## config.mk

```make
export PLATFORM = asap7
export DESIGN_NAME = idli_fetch_m
export DESIGN_NICKNAME = d
export VERILOG_FILES = /design/src/rtl/idli_fetch_m.sv
export SDC_FILE = /design/constraint.sdc
export NUM_CORES = 1
export LEC_CHECK = 0
export ABC_AREA = 1
export BUFFER_PORTS_ARGS = -buffer_cell BUFx2_ASAP7_75t_R
export CORE_MARGIN = 1
export CORE_UTILIZATION = 50
export CORNER = TC
export DETAILED_ROUTE_END_ITERATION = 6
export PLACE_DENSITY = 0.75
export SYNTH_ARGS = -nofsm -noshare
export SYNTH_HDL_FRONTEND = slang
export SYNTH_SLANG_ARGS = --single-unit
```

## constraint.sdc

```tcl
# times in ps, capacitances in fF
create_clock -name i_fetch_gck -period 265 [get_ports i_fetch_gck]
set_input_delay 53 -clock i_fetch_gck [delete_from_list [all_inputs] [get_ports i_fetch_gck]]
set_output_delay 53 -clock i_fetch_gck [all_outputs]
set_load 0.5 [all_outputs]
```

## src/rtl/idli_fetch_m.sv

```systemverilog
`default_nettype none
// +--------------------------------------------------------------------------+
// | idli_fetch_m : slice-serial instruction fetch with a DEPTH-entry queue.  |
// | Optional macro IDLI_FETCH_PERF_EN adds a saturating decode-stall count.  |
// | Revision: 1.0                                                             |
// +--------------------------------------------------------------------------+
module idli_fetch_m #(
  parameter int DEPTH = 2
) (
  input  logic        i_fetch_gck,
  input  logic        i_fetch_rst_n,
  input  logic [1:0]  i_fetch_ctr,
  input  logic [3:0]  i_fetch_pc,
  input  logic        i_fetch_redirect,
  output logic        o_fetch_pc_inc,
  output logic        o_fetch_mem_req,
  output logic [3:0]  o_fetch_mem_addr,
  input  logic        i_fetch_mem_rvalid,
  input  logic [3:0]  i_fetch_mem_rdata,
  output logic        o_fetch_instr_vld,
  output logic [15:0] o_fetch_instr,
  input  logic        i_fetch_instr_rdy
`ifdef IDLI_FETCH_PERF_EN
  ,
  output logic [15:0] o_fetch_stall_cnt
`endif
);

  localparam int c_pw = (DEPTH > 1) ? $clog2(DEPTH) : 1;
  localparam int c_cw = $clog2(DEPTH) + 1;
  localparam logic [c_cw-1:0] c_depth = c_cw'(DEPTH);

  typedef enum logic [1:0] {
    ST_IDLE = 2'd0,
    ST_ADDR = 2'd1,
    ST_WAIT = 2'd2,
    ST_DATA = 2'd3
  } state_t;

  state_t           r_state;
  logic             r_kill;
  logic [1:0]       r_slc;
  logic [15:0]      r_asm;
  logic [15:0]      r_mem [DEPTH];
  logic [c_pw-1:0]  r_rd;
  logic [c_pw-1:0]  r_wr;
  logic [c_cw-1:0]  r_count;

  logic             w_pop;
  logic             w_room;
  logic             w_start;
  logic             w_addr_ph;
  logic             w_last;
  logic             w_push;
  logic [15:0]      w_word;

  function automatic logic [c_pw-1:0] f_inc(input logic [c_pw-1:0] p);
    return (p == c_pw'(DEPTH - 1)) ? '0 : p + 1'b1;
  endfunction

  assign o_fetch_instr_vld = (r_count != '0);
  assign o_fetch_instr     = o_fetch_instr_vld ? r_mem[r_rd] : 16'd0;

  // The fetch is launched in the ctr==0 cycle itself so the four address
  // slices line up with ctr 0..3; the reset term keeps outputs low in reset.
  assign w_pop     = o_fetch_instr_vld && i_fetch_instr_rdy;
  assign w_room    = (r_count < c_depth) || w_pop;
  assign w_start   = i_fetch_rst_n && (r_state == ST_IDLE) && (i_fetch_ctr == 2'd0)
                     && !i_fetch_redirect && w_room;
  assign w_addr_ph = w_start || (r_state == ST_ADDR);

  assign o_fetch_mem_req  = w_addr_ph;
  assign o_fetch_mem_addr = w_addr_ph ? i_fetch_pc : 4'd0;
  assign o_fetch_pc_inc   = w_addr_ph && !r_kill && !i_fetch_redirect;

  assign w_word = {i_fetch_mem_rdata, r_asm[15:4]};
  assign w_last = (r_state == ST_DATA) && i_fetch_mem_rvalid && (r_slc == 2'd3);
  assign w_push = w_last && !r_kill && !i_fetch_redirect;

  always_ff @(posedge i_fetch_gck or negedge i_fetch_rst_n) begin
    if (!i_fetch_rst_n) begin
      r_state <= ST_IDLE;
      r_kill  <= 1'b0;
      r_slc   <= 2'd0;
      r_asm   <= 16'd0;
    end else begin
      case (r_state)
        ST_IDLE: if (w_start) r_state <= ST_ADDR;
        ST_ADDR: if (i_fetch_ctr == 2'd3) r_state <= ST_WAIT;
        ST_WAIT: if (i_fetch_mem_rvalid) r_state <= ST_DATA;
        ST_DATA: if (w_last) r_state <= ST_IDLE;
        default: r_state <= ST_IDLE;
      endcase
      if (i_fetch_mem_rvalid && ((r_state == ST_WAIT) || (r_state == ST_DATA))) begin
        r_asm <= w_word;
        r_slc <= r_slc + 2'd1;
      end
      // A redirect on the final slice already drops that word, so no kill lingers.
      if (w_last) begin
        r_kill <= 1'b0;
      end else if (i_fetch_redirect && (r_state != ST_IDLE)) begin
        r_kill <= 1'b1;
      end
    end
  end

  always_ff @(posedge i_fetch_gck or negedge i_fetch_rst_n) begin
    if (!i_fetch_rst_n) begin
      r_rd    <= '0;
      r_wr    <= '0;
      r_count <= '0;
    end else if (i_fetch_redirect) begin
      r_rd    <= '0;
      r_wr    <= '0;
      r_count <= '0;
    end else begin
      if (w_push) r_wr <= f_inc(r_wr);
      if (w_pop)  r_rd <= f_inc(r_rd);
      case ({w_push, w_pop})
        2'b10:   r_count <= r_count + 1'b1;
        2'b01:   r_count <= r_count - 1'b1;
        default: r_count <= r_count;
      endcase
    end
  end

  always_ff @(posedge i_fetch_gck) begin
    if (w_push) r_mem[r_wr] <= w_word;
  end

`ifdef IDLI_FETCH_PERF_EN
  logic [15:0] r_stall;

  always_ff @(posedge i_fetch_gck or negedge i_fetch_rst_n) begin
    if (!i_fetch_rst_n) begin
      r_stall <= 16'd0;
    end else if (i_fetch_instr_rdy && !o_fetch_instr_vld && (r_stall != 16'hFFFF)) begin
      r_stall <= r_stall + 16'd1;
    end
  end

  assign o_fetch_stall_cnt = r_stall;
`endif

endmodule
`default_nettype wire

```

======== After elaboration in Yosys (flattened, before gate mapping) ========
Memory sizes are Yosys's and may differ from the RTL's.
Cells that the tools add are included.
storage, ports and cells
  register bits ........................... 25
  bits in writable memories ............... 32
  input port bits ......................... 15
  output and inout port bits .............. 23
  word-level logic and storage cells ...... 71
  memories ................................ 1
memory list
  memory  words  width  rd ports  clocked after memory_dff  wr ports  line  source
  r_mem   2      16     1         0                         1         44    logic [15:0] r_mem [DEPTH];
operators by class
  $add $sub $neg .......................... 5
  magnitude comparators ................... 1
  equal/unequal tests ..................... 11
  mux-type cells .......................... 19
  reduce and logical (&&, ||, !) cells .... 27
operator list
  kind                                                                count
  16-bit 2-to-1 mux                                                   1
  1-bit logical AND                                                   13
  2-bit == test, second input constant                                5
  1-bit 2-to-1 mux                                                    10
  2-bit 2-to-1 mux                                                    5
  2-bit nonzero test                                                  5
  2-bit case mux with 4 select lines                                  1
  2-bit != test, second input constant                                3
  2-bit by 1-bit adder with 2-bit output, second input constant       2
  2-bit by 1-bit == test with 1-bit output, second input constant     2
  2-bit logical NOT                                                   2
  4-bit 2-to-1 mux                                                    1
  2-bit case mux with 2 select lines                                  1
  4-bit AND reduction                                                 1
  1-bit logical OR                                                    3
  3-bit nonzero test                                                  1
  1-bit adder, second input constant                                  2
  1-bit logical NOT                                                   2
  2-bit < comparator, second input constant                           1
  2-bit by 1-bit != test with 1-bit output, second input constant     1
  2-bit by 1-bit subtractor with 2-bit output, second input constant  1

======== Longest topological paths before layout ========
Gate-level depths: netlist (run 1).
  depth in word-level cells ............... 8
  mapped depth ............................ 8
  mapped depth without buffers ............ 7

======== Least setup slack after synthesis (run 1) ========
No wires, ideal clock.
  path kind ............................... register to output
  from .................................... reg r_state[1]
  to ...................................... out o_fetch_mem_addr[0]
  data arrival time ....................... 204.8 ps
  data required time ...................... 212.0 ps
  path slack .............................. 7.2 ps
  cell stages (with the launch flop) ...... 6
  path buffers ............................ 1
  path through ............................ DFFASRHQNx1 > NAND2x1 > NOR2x1 > AO22x1 > BUFx2 > AND2x2
on the way
  longest elaborated chain between the ends .. 7
  elaborated cells between the ends (all ways) .. 8
  those cells by class .................... eq/ne: 1; mux: 1; reduce/logical: 6
ends and longest elaborated chain
  element                          line  source
  start: declaration               40    state_t r_state;
  start signal: assignment         82    r_state <= ST_IDLE;
  start signal: assignment         88    ST_IDLE: if (w_start) r_state <= ST_ADDR;
  start signal: assignment         89    ST_ADDR: if (i_fetch_ctr == 2'd3) r_state <= ST_WAIT;
  2-bit logical NOT                68    assign w_start = i_fetch_rst_n && (r_state == ST_IDLE) && (i_fetch_ctr == 2'd0)
  1-bit logical AND (2 in series)  68
  1-bit logical AND (2 in series)  69    && !i_fetch_redirect && w_room;
  1-bit logical OR (*)             70    assign w_addr_ph = w_start || (r_state == ST_ADDR);
  named net o_fetch_mem_req        16    output logic o_fetch_mem_req,
  4-bit 2-to-1 mux (*)             73    assign o_fetch_mem_addr = w_addr_ph ? i_fetch_pc : 4'd0;
  end: declaration                 17    output logic [3:0] o_fetch_mem_addr,
The timed path passes the listed nets; every way through them passes the cells marked *.

======== Worst setup path in the final report (run 1) ========
  from .................................... reg r_count[1]
  to ...................................... out o_fetch_instr[13]
on the way
  longest elaborated chain between the ends .. 2
ends and longest elaborated chain
  element                   line  source
  start: declaration        47    logic [c_cw-1:0] r_count;
  start signal: assignment  120   2'b10: r_count <= r_count + 1'b1;
  start signal: assignment  121   2'b01: r_count <= r_count - 1'b1;
  start signal: assignment  122   default: r_count <= r_count;
  2-bit nonzero test        61    assign o_fetch_instr_vld = (r_count != '0);
  16-bit 2-to-1 mux         62    assign o_fetch_instr = o_fetch_instr_vld ? r_mem[r_rd] : 16'd0;
  end: declaration          21    output logic [15:0] o_fetch_instr,
No other way between the ends.

==> results.md, run 1 <==
- Core ar.: 75.58 sq um
- CP peak stage delay: 70 ps
- Hold_buf cts: 0
- Max-Cap Viols: 0
- H-tree Lvls: 2
- Placement Cell Area: 44.57 sq um
- Area leader, netlist: DFFHQNx1
- CP max-delay cell: DFFASRHQNx1
- DRT Pass-1 Iters: 4
- Root Driver: BUFx2
- WP data required: 212 ps
- # fillers: between 300 and 400
- CP Launch Type: register
- Relative slew slack: 0.7752
- Failing checks: negative setup slack
- Cells along the critical path: AND2x2 > INVx3 > BUFx6f > OA21x2 > OA21x2 > BUFx3
- Per-cell routed wire length: ~1.5 microns
- Largest net degree at the start of global routing: 33
- IO Count: 38
- Starting Density: 0.5154
- Post-Syn Area: roughly 39 sq um
- Fin crit share: 1.177
- Switch Pwr: 382.0 uW
- Clk pwr share: 0.110
- Drt drc: 0
- Max Freq: 3.206 GHz
- Cells after Synth: 297
- Diode count: 0
- WL final: approximately 670 microns
- RSZ-0062 raised after global routing: true
- Final setup margin: -46.88 ps
- CTS sink cnt: 53
- Nets: 390
- Yosys reg bits: 53
- Switching share of power: 0.3553
- Skew-Pair Late Insertion Delay: between 50 and 60 ps
- Status: finished, violations left
- Final Hold Fails: 0
- Combinational Power Share: 0.499
- Commonest non-fill, non-tap cell in the layout: INVx1
- RD Place Congestion: 0.5312
- CTS max path bufs: 2
- Worst vdd ir: 0.004852 V
- All-Layer GR Usage: 0.07530
- PwrDens: 22,670 mW/mm^2
- Share of power burned in registers: 0.391
- Core Util, Final: 0.6277
- Via count: 2,562
- Die width: 10.83 microns
- Worst-margin pin slew: 71.93 ps
- CTS Buf Count: 5
- Cell internal pwr: 693.3 uW
- Share of cells above drive strength 1: 0.3803
- CTS clk-pin slew, worst paths: slightly below 50 ps
- Fin area: 47.44 sq um
- Leakage: 41.22 nW
- Yosys warnings: 1
- Critical path peak fanout: 9
- Die Y: 10.83 microns
- First-pass GRT wire length: 1122 microns
- Register area share after synthesis: 0.4439
- Initial DRC Count: 52
- Largest cells by area after synthesis: DFFHQNx1, DFFASRHQNx1, OA21x2
- Setup Crit Path Kind: register to output port
- Final setup viols: 23
- Final Slew Violations: 0
- Worst Clk Skew: roughly 7 ps
- Tmin final: 311.9 ps
- Post-route ant nets: 0
- Global route overflow: 0
- Cells after DPL: 419
- Avg Inst Size Synth: 0.1312 sq um
- Synth top area share: 0.2395
- Yosys cell types: 28
- TritonCTS clock tree: done
- WHS: roughly 6.2 ps
- Arrival time at the worst endpoint: between 200 and 300 ps
- CP dominant cell by count: OA21x2
- Die ar.: around 120 sq um
- Type of the worst min-delay path: input pin to async pin
- Crit path capture type: output port
- Area growth from synthesis to final layout: 21.78%
- Fin cells: 440
- Commonest non-fill, non-tap cells in the layout: INVx1, NOR2x1, OA21x2, BUFx3, DFFHQNx1
- Total area of sequential cells: 17.29 sq um
- Vias per cell: just under 6
- Area occupied by multi-input gates: 17.99 sq um
- Row count: 32
- Vias in the first global route: ~2.5k
- DP HPWL: ~480 microns
- I/O Buffers: 37
metrics by stage:
| step | setup slack (ps) | total power [mW] | setup TNS [ps] |
|---|---|---|---|
| floorplan | 7.205 | 0.8006 | 0 |
| global placement | 9.986 | 0.9092 | 0 |
| detailed placement | 5.600 | 0.9148 | 0 |
| CTS | -43.72 | 1.079 | -913.3 |
| global route | -54.63 | 1.114 | -1183 |
| finish | -46.88 | 1.075 | -980.6 |
cell type report:
| class | count | share of cell area |
|---|---|---|
| sequential | 53 | 0.3645 |
| inverter | 51 | 0.04917 |
| tap | 64 | 0.03934 |
| clock inverter | 2 | 0.008297 |
| multi-input combinational | 179 | 0.3792 |
| tie | 21 | 0.01936 |
| timing repair buffer | 64 | 0.1282 |
| clock buffer | 6 | 0.01199 |
cell usage after synthesis, drive strengths merged:
master,number
NOR2,43
DFFHQN,32
BUF,13
AO21,43
NAND3,3
NOR3,3
AND2,7
AOI21,2
XNOR2,1
OAI21,14
TIEHI,1
OR3,2
AND3,1
AO22,1
NAND2,20
INV,51
DFFASRHQN,21
OA21,37
XOR2,2
registers in the layout (all words and copies together), names as in the netlist:
name     cells
r_state      2
r_slc        2
r_rd         1
r_asm       12
r_count      2
r_kill       1
r_wr         1
r_mem       32
path summary, 6_finish.rpt:
check / slack [ps] / from / end / depth (start not counted)
min in group i_fetch_gck: 8 / i_fetch_mem_rdata[1] / r_asm[13] / 2
min reg2reg: 60 / r_asm[15] / r_asm[11] / 1
min: 6 / i_fetch_rst_n / r_state[0] / 2
max reg2reg: 8 / r_state[1] / r_mem[0][5] / 8
max in group asynchronous: 229 / i_fetch_rst_n / r_asm[15] / 2
max: -47 / r_count[1] / o_fetch_instr[13] / 6
power groups by stage:
stage               Combinational [mW]  Clock (mW)  Sequential (mW)
floorplan                        0.370           0            0.431
global placement                 0.477           0            0.432
detailed placement               0.481           0            0.433
CTS                              0.539       0.119            0.421
global route                     0.563       0.126            0.426
finish                           0.537       0.118            0.421
layer usage:
metal,track usage,vias to the layer above,wire (microns),share of wire
M3,0.1575,112,343,0.51
M6,0,0,0,0
M7,0,-,0,0
M4,0.02870,19,63,0.094
M5,0.02098,0,18,0.027
M1,-,1066,-,-
M2,0.1589,1365,246,0.37
what timing repair did:
item,CTS,global route
setup endpoints to repair,23,55
endpoints found under the hold margin,0,0
setup buffers,6,4
resized for setup,27,4
pin swaps,10,13
cloned,2,2
logic make-up (layout without fill, tap and decap cells):
group	count (synthesis)	after routing	share of synthesized area
AO/OA/AOI/OAI	97	97	0.2496
XOR/XNOR	3	3	0.01235
buffers and inverters	64	123	0.09506
flip-flops	53	53	0.4439
other	1	21	0.001123
AND/OR/NAND/NOR	79	79	0.1980
critical path, delay by kind of cell, from the launching register on:
kind | cells | cell delay (ps)
buf+inv | 3 | 51
compound gates | 2 | 44
flops | 1 | 70
simple gates | 1 | 31
No activity file was read; power rests on OpenSTA's default activity.
==> run 2: changes to the inputs <==
--- a/config.mk
+++ b/config.mk
@@ -6,12 +6,13 @@
 export NUM_CORES = 1
 export LEC_CHECK = 0
 export ABC_AREA = 1
-export BUFFER_PORTS_ARGS = -buffer_cell BUFx2_ASAP7_75t_R
 export CORE_MARGIN = 1
 export CORE_UTILIZATION = 50
 export CORNER = TC
 export DETAILED_ROUTE_END_ITERATION = 6
-export PLACE_DENSITY = 0.75
+export DONT_BUFFER_PORTS = 1
+export PLACE_DENSITY = 0.7
+export RECOVER_POWER = 25
 export SYNTH_ARGS = -nofsm -noshare
 export SYNTH_HDL_FRONTEND = slang
 export SYNTH_SLANG_ARGS = --single-unit
==> run 2 against run 1 <==
Net effect:
- the flow still finishes with violations (negative setup slack)
- non-clock buffer count fell by 20
- utilization fell by 1.9 points
- combinational power shrank 5.4%
- worst setup slack improved by 19 ps
- critical path depth shrank 1
- highest routed layer unchanged
==> results.md, run 2 (synthesized netlist as in run 1, its figures left out) <==
- Status: finished, violations left
- Failing checks: negative setup slack
- IO Count: 38 (unchanged)
- Worst r2r src: r_state[0]
- Switch Pwr: 379.5 uW (-0.67%)
- Initial DRC Count: 28 (-46%)
- WP data required: 212 ps (about the same)
- Final Slew Violations: 0 (unchanged)
- All-Layer GR Usage: 0.07150 (-0.003796)
- Vias in the first global route: 2,260 (-9.8%)
- Root Driver: BUFx2
- Die width: 10.83 microns (unchanged)
- FF-to-FF path depth: 9 (+1)
- CP Launch Type: register
- Worst Clk Skew: 5.903 ps (-1.104 ps)
- CTS sink cnt: 53 (unchanged)
- WL final: 717 microns (+6.9%)
- Worst vdd ir: 0.005117 V (+5.5%)
- Post-route ant nets: 0 (unchanged)
- DP HPWL: 456.4 microns (-4.3%)
- First-pass GRT wire length: 1040 microns (-7.3%)
- Worst-margin pin slew: 97.67 ps (+25.74 ps)
- Switching share of power: 0.3655 (+0.01019)
- Diode count: 0 (unchanged)
- Cells after DPL: 381 (-9.1%)
- PwrDens: 22,580 mW/mm^2 (-0.38%)
- Row count: 32 (unchanged)
- Hold Path Sink: r_count[0]
- H-tree Lvls: 2 (unchanged)
- I/O Buffers: 0 (-100%)
- Max-Cap Viols: 0 (unchanged)
- WL M2: 266 microns (+8.1%)
- M4 wire length: 74 microns (+17%)
- Per-cell routed wire length: 1.707 microns (+12%)
- Global route overflow: 0 (unchanged)
- Setup Crit Path Kind: register to output port
- Type of the worst min-delay path: input pin to register
- Worst r2r dst: r_mem[0][10]
- Fin area: 45.99 sq um (-3.1%)
- Fin cells: 420 (-4.5%)
- Share of cells above drive strength 1: 0.3736 (-0.006724)
- Die ar.: 117.2 sq um (unchanged)
- RSZ-0062 raised after global routing: true
- WHS: 2.595 ps (-3.642 ps)
- Max Freq: 3.414 GHz (+6.5%)
- Relative slew slack: 0.6948 (-0.08043)
- CTS Buf Count: 5 (unchanged)
- Commonest non-fill, non-tap cell in the layout: INVx1
- Largest register FFs: 32 (unchanged)
- Arrival time at the worst endpoint: 240 ps (-19 ps)
- Cell internal pwr: 658.8 uW (-5.0%)
- RD Place Congestion: 0.5235 (-1.4%)
- CTS max path bufs: 2 (unchanged)
- Vias per cell: 6.114 (+5.0%)
- WHS Path Cells: 3
- Final Power: 1.038 mW (-3.4%)
- Starting Density: 0.5154 (unchanged)
- Top flop regs: r_mem (32), r_asm (12)
- Skew-Pair Late Insertion Delay: 59 ps (about the same)
- DRT Pass-1 Iters: 2 (-2)
- Crit path capture type: output port
- Worst reg2reg setup slack: -2 ps (-10 ps)
- Share of power burned in registers: 0.407 (+0.016)
- Clk pwr share: 0.104 (-0.006)
- Largest net degree at the start of global routing: 33 (unchanged)
- # fillers: 411 (+3.3%)
- Wire length on M3: 358 microns (+4.4%)
- Area growth from synthesis to final layout: 18.04%
- CTS clk-pin slew, worst paths: 47 ps (-2 ps)
- Final setup margin: -27.93 ps (+18.95 ps)
- Fin crit share: 1.105 (-0.07150)
- Final setup viols: 27 (+17%)
- Source of the worst hold timing path: i_fetch_redirect
- Commonest non-fill, non-tap cells in the layout: INVx1, OA21x2, DFFHQNx1, NOR2x1, AO21x1
- Placement Cell Area: 41.67 sq um (-6.5%)
- TritonCTS clock tree: done
- Tmin final: 292.9 ps (-18.95 ps)
- Nets: 370 (-5.1%)
- Drt drc: 0 (unchanged)
- Top reg by flops: r_mem
- Final Hold Fails: 0 (unchanged)
- Critical path peak fanout: 6 (-3)
- Combinational Power Share: 0.489 (-0.010)
- Via count: 2,568 (+0.23%)
- Leakage: 38.94 nW (-5.5%)
- Core ar.: 75.58 sq um (unchanged)
- Die Y: 10.83 microns (unchanged)
## run 2: cell count changes in the layout (fill, tap and decap cells not counted), sizes merged
cell	change
CKINVDC	-1
INV	+1
BUF	-20
## run 2: cell type report
class / count / area [sq um] / area share
Multi-Input combinational cell: 179 / 18.57 / 0.4039
Sequential cell: 53 / 17.29 / 0.3760
Timing Repair Buffer: 44 / 4.345 / 0.09448
Inverter: 51 / 2.333 / 0.05073
Tap cell: 64 / 1.866 / 0.04058
Tie cell: 21 / 0.9185 / 0.01997
Clock buffer: 6 / 0.4811 / 0.01046
Clock inverter: 2 / 0.1750 / 0.003805
## run 2: how the worst max path moves through the flow
stage	from	to	slack (ps)	depth (start not counted)
2_1_floorplan	r_state[1]	o_fetch_mem_addr[0]	7	5
3_3_place_gp	r_state[1]	r_mem[0][8]	16	7
3_5_place_dp	r_state[1]	r_mem[0][4]	11	7
4_1_cts	r_count[0]	o_fetch_instr[1]	-29	5
5_1_grt	r_count[1]	o_fetch_instr[1]	-38	5
6_report	r_count[0]	o_fetch_instr[1]	-28	5
## run 2: critical path: stages (launching register included)
cell         delay (ps)
DFFASRHQNx1          69
AND2x2               30
INVx3                15
BUFx6f               21
OA21x2               22
OA21x2               21
## run 2: metrics by stage
step / util / setup slack (ps) / TNS [ps]
after global placement: 0.5513 / 16.12 / 0
after detailed placement: 0.5513 / 11.11 / 0
after global routing: 0.6084 / -38.06 / -898.2
after floorplan: - / 7.205 / 0
final: 0.6084 / -27.93 / -558.1
after CTS: 0.5837 / -29.11 / -591.0
## run 2: routing by layer
metal,vias up,part of all wire,global-route usage
M7,-,0,0
M6,0,0,0
M5,0,0.024,0.01840
M4,20,0.10,0.02870
M3,125,0.50,0.1458
M2,1397,0.37,0.1557
M1,1026,-,-
## run 2: power groups by stage
| stage | Sequential (mW) | Clock, mW | Combinational (mW) |
|---|---|---|---|
| final | 0.423 | 0.108 | 0.508 |
| after global routing | 0.427 | 0.116 | 0.532 |
| after CTS | 0.418 | 0.110 | 0.496 |
| after detailed placement | 0.436 | 0 | 0.429 |
| after global placement | 0.435 | 0 | 0.426 |
| after floorplan | 0.431 | 0 | 0.370 |
## run 2: repair_timing
item | CTS | global route
cloned | 2 | 5
pin swaps | 6 | 8
hold buffers | 8 | 0
setup endpoints to repair | 23 | 53
resized for setup | 11 | 21
hold endpoints to repair | 34 | 0
setup buffers | 9 | 9
==> run 3: changes to the inputs <==
--- a/config.mk
+++ b/config.mk
@@ -11,7 +11,7 @@
 export CORNER = TC
 export DETAILED_ROUTE_END_ITERATION = 6
 export DONT_BUFFER_PORTS = 1
-export PLACE_DENSITY = 0.7
+export PLACE_DENSITY = 0.77
 export RECOVER_POWER = 25
 export SYNTH_ARGS = -nofsm -noshare
 export SYNTH_HDL_FRONTEND = slang
==> run 3 against run 2 <==
Net effect:
- the flow still finishes with violations (negative setup slack)
- largest cell class unchanged
- sequential power is essentially flat
- global-route usage is essentially flat
- critical path depth unchanged
- clock-buffer cell count up 1
- flip-flop and latch count unchanged
- non-clock buffer count shrank 20
- clock power fell by 4%
- first-iteration DRC count increased by 110%
- largest power group unchanged
==> results.md, run 3 (synthesized netlist as in run 1, its figures left out) <==
- Status: finished, violations left
- Failing checks: negative setup slack
- Root Driver: BUFx2
- Per-cell routed wire length: 1.588 microns (-7.0%)
- Top flop regs: r_mem (32), r_asm (12)
- WP data required: 212 ps (about the same)
- Type of the worst min-delay path: input pin to register
- DRT Pass-1 Iters: 2 (unchanged)
- Max-Cap Viols: 0 (unchanged)
- Skew-Pair Late Insertion Delay: 58 ps (about the same)
- Worst reg2reg setup slack: 6 ps (+8 ps)
- Vias per cell: 6.123 (+0.13%)
- Global route overflow: 0 (unchanged)
- Area growth from synthesis to final layout: 11.49%
- Relative slew slack: 0.7125 (+0.01769)
- I/O Buffers: 0 (unchanged)
- Starting Density: 0.5154 (unchanged)
- TritonCTS clock tree: done
- Row count: 32 (unchanged)
- Final Slew Violations: 0 (unchanged)
- Critical path peak fanout: 6 (unchanged)
- RD Place Congestion: 0.5304 (+1.3%)
- CTS Buf Count: 5 (unchanged)
- Largest net degree at the start of global routing: 33 (unchanged)
- Fin cells: 400 (-4.8%)
- Worst vdd ir: 0.005908 V (+15%)
- Top reg by flops: r_mem
- Die Y: 10.83 microns (unchanged)
- DP HPWL: 437.4 microns (-4.2%)
- Final setup viols: 22 (-19%)
- Crit path capture type: output port
- Commonest non-fill, non-tap cell in the layout: INVx1
- Tmin final: 291.9 ps (-1.003 ps)
- Setup Crit Path Kind: register to output port
- Via count: 2,449 (-4.6%)
- Arrival time at the worst endpoint: 239 ps (about the same)
- Commonest non-fill, non-tap cells in the layout: INVx1, NOR2x1, OA21x2, DFFHQNx1, AO21x1
- Vias in the first global route: 2,304 (+1.9%)
- Die width: 10.83 microns (unchanged)
- PwrDens: 22,890 mW/mm^2 (+1.4%)
- RSZ-0062 raised after global routing: true
- DP Worst Slack: 10.61 ps (-0.5050 ps)
- IO Count: 38 (unchanged)
- Worst-margin pin slew: 92.01 ps (-5.659 ps)
- CTS sink cnt: 53 (unchanged)
- Final Hold Fails: 0 (unchanged)
- Leakage: 34.28 nW (-12%)
- Diode count: 0 (unchanged)
- Initial DRC Count: 58 (+110%)
- CTS clk-pin slew, worst paths: 46 ps (about the same)
- Fin crit share: 1.102 (-0.003787)
- Largest register FFs: 32 (unchanged)
- Die ar.: 117.2 sq um (unchanged)
- All-Layer GR Usage: 0.07144 (about the same)
- Max Freq: 3.426 GHz (+0.34%)
- Drt drc: 0 (unchanged)
- Final setup margin: -26.93 ps (+1.004 ps)
- Setup Total Neg Slack: -525.2 ps (+33.00 ps)
- Share of cells above drive strength 1: 0.3095 (-0.06407)
- Core ar.: 75.58 sq um (unchanged)
- First-pass GRT wire length: 1050 microns (+0.96%)
- WHS: 3.889 ps (+1.294 ps)
- H-tree Lvls: 2 (unchanged)
- Worst Clk Skew: 6.692 ps (+0.7892 ps)
- WL final: 635 microns (-11%)
- Post-route ant nets: 0 (unchanged)
- Cells after DPL: 376 (-1.3%)
- CTS max path bufs: 2 (unchanged)
- CP Launch Type: register
- Nets: 350 (-5.4%)
## run 3: cell types whose count changed in the layout (fill, tap and decap cells not counted), sizes merged
cell  change
INV       -1
BUF      -19
## run 3: worst paths after layout
path,start,end,cells after the start
worst max-delay path,r_count[1],o_fetch_instr[7],5
worst min-delay path,i_fetch_redirect,r_count[0],3
worst max register to register,r_state[1],r_mem[1][12],8
worst min register to register,r_asm[15],r_asm[11],1
max in group asynchronous,i_fetch_rst_n,r_asm[8],2
min in group asynchronous,i_fetch_rst_n,r_count[0],2
## run 3: final cells by class
class	count	area [sq um]
clock buffer	7	0.5540
clock inverter	1	0.07290
fill	418	32.15
inverter	51	2.347
multi-input combinational	179	17.99
sequential	53	17.29
tap	64	1.866
tie	21	0.9185
timing repair buffer	24	2.391
## run 3: power by group
group | total [mW] | leakage (nW) | internal (mW) | switching (mW)
clock network | 0.104 | 0.622 | 0.0315 | 0.0725
logic | 0.469 | 22.8 | 0.247 | 0.222
registers | 0.421 | 10.8 | 0.356 | 0.0648
total | 0.994 | 34.3 | 0.634 | 0.360
## run 3: layer usage
metal / share of wire / vias to the layer above / wire length (microns) / track usage
M1: - / 986 / - / -
M2: 0.38 / 1345 / 240 / 0.1510
M3: 0.51 / 99 / 321 / 0.1507
M4: 0.082 / 19 / 52 / 0.02729
M5: 0.031 / 0 / 20 / 0.01767
M6: 0 / 0 / 0 / 0
M7: 0 / - / 0 / 0
## run 3: critical path, stage by stage (launching register included)
cell	delay [ps]
DFFASRHQNx1	69
AND2x2	30
INVx3	15
BUFx6f	21
OA21x2	22
OA21x2	21
## run 3: through the flow
stage	area (sq um)	utilization	power, mW
2_1_floorplan	39.83	-	0.8006
3_3_place_gp	41.23	0.5455	0.8447
3_5_place_dp	41.23	0.5455	0.8498
4_1_cts	43.29	0.5727	0.9914
5_1_grt	43.43	0.5747	1.029
6_report	43.43	0.5747	0.9942
## run 3: timing repair
| item | in CTS | in global routing |
|---|---|---|
| cloned | 2 | 0 |
| endpoints found under the hold margin | 34 | 0 |
| gates resized for setup | 11 | 2 |
| pin swaps | 4 | 5 |
| setup buffers | 5 | 1 |
| endpoints found under the setup margin | 22 | 22 |
| hold buffers | 8 | 0 |
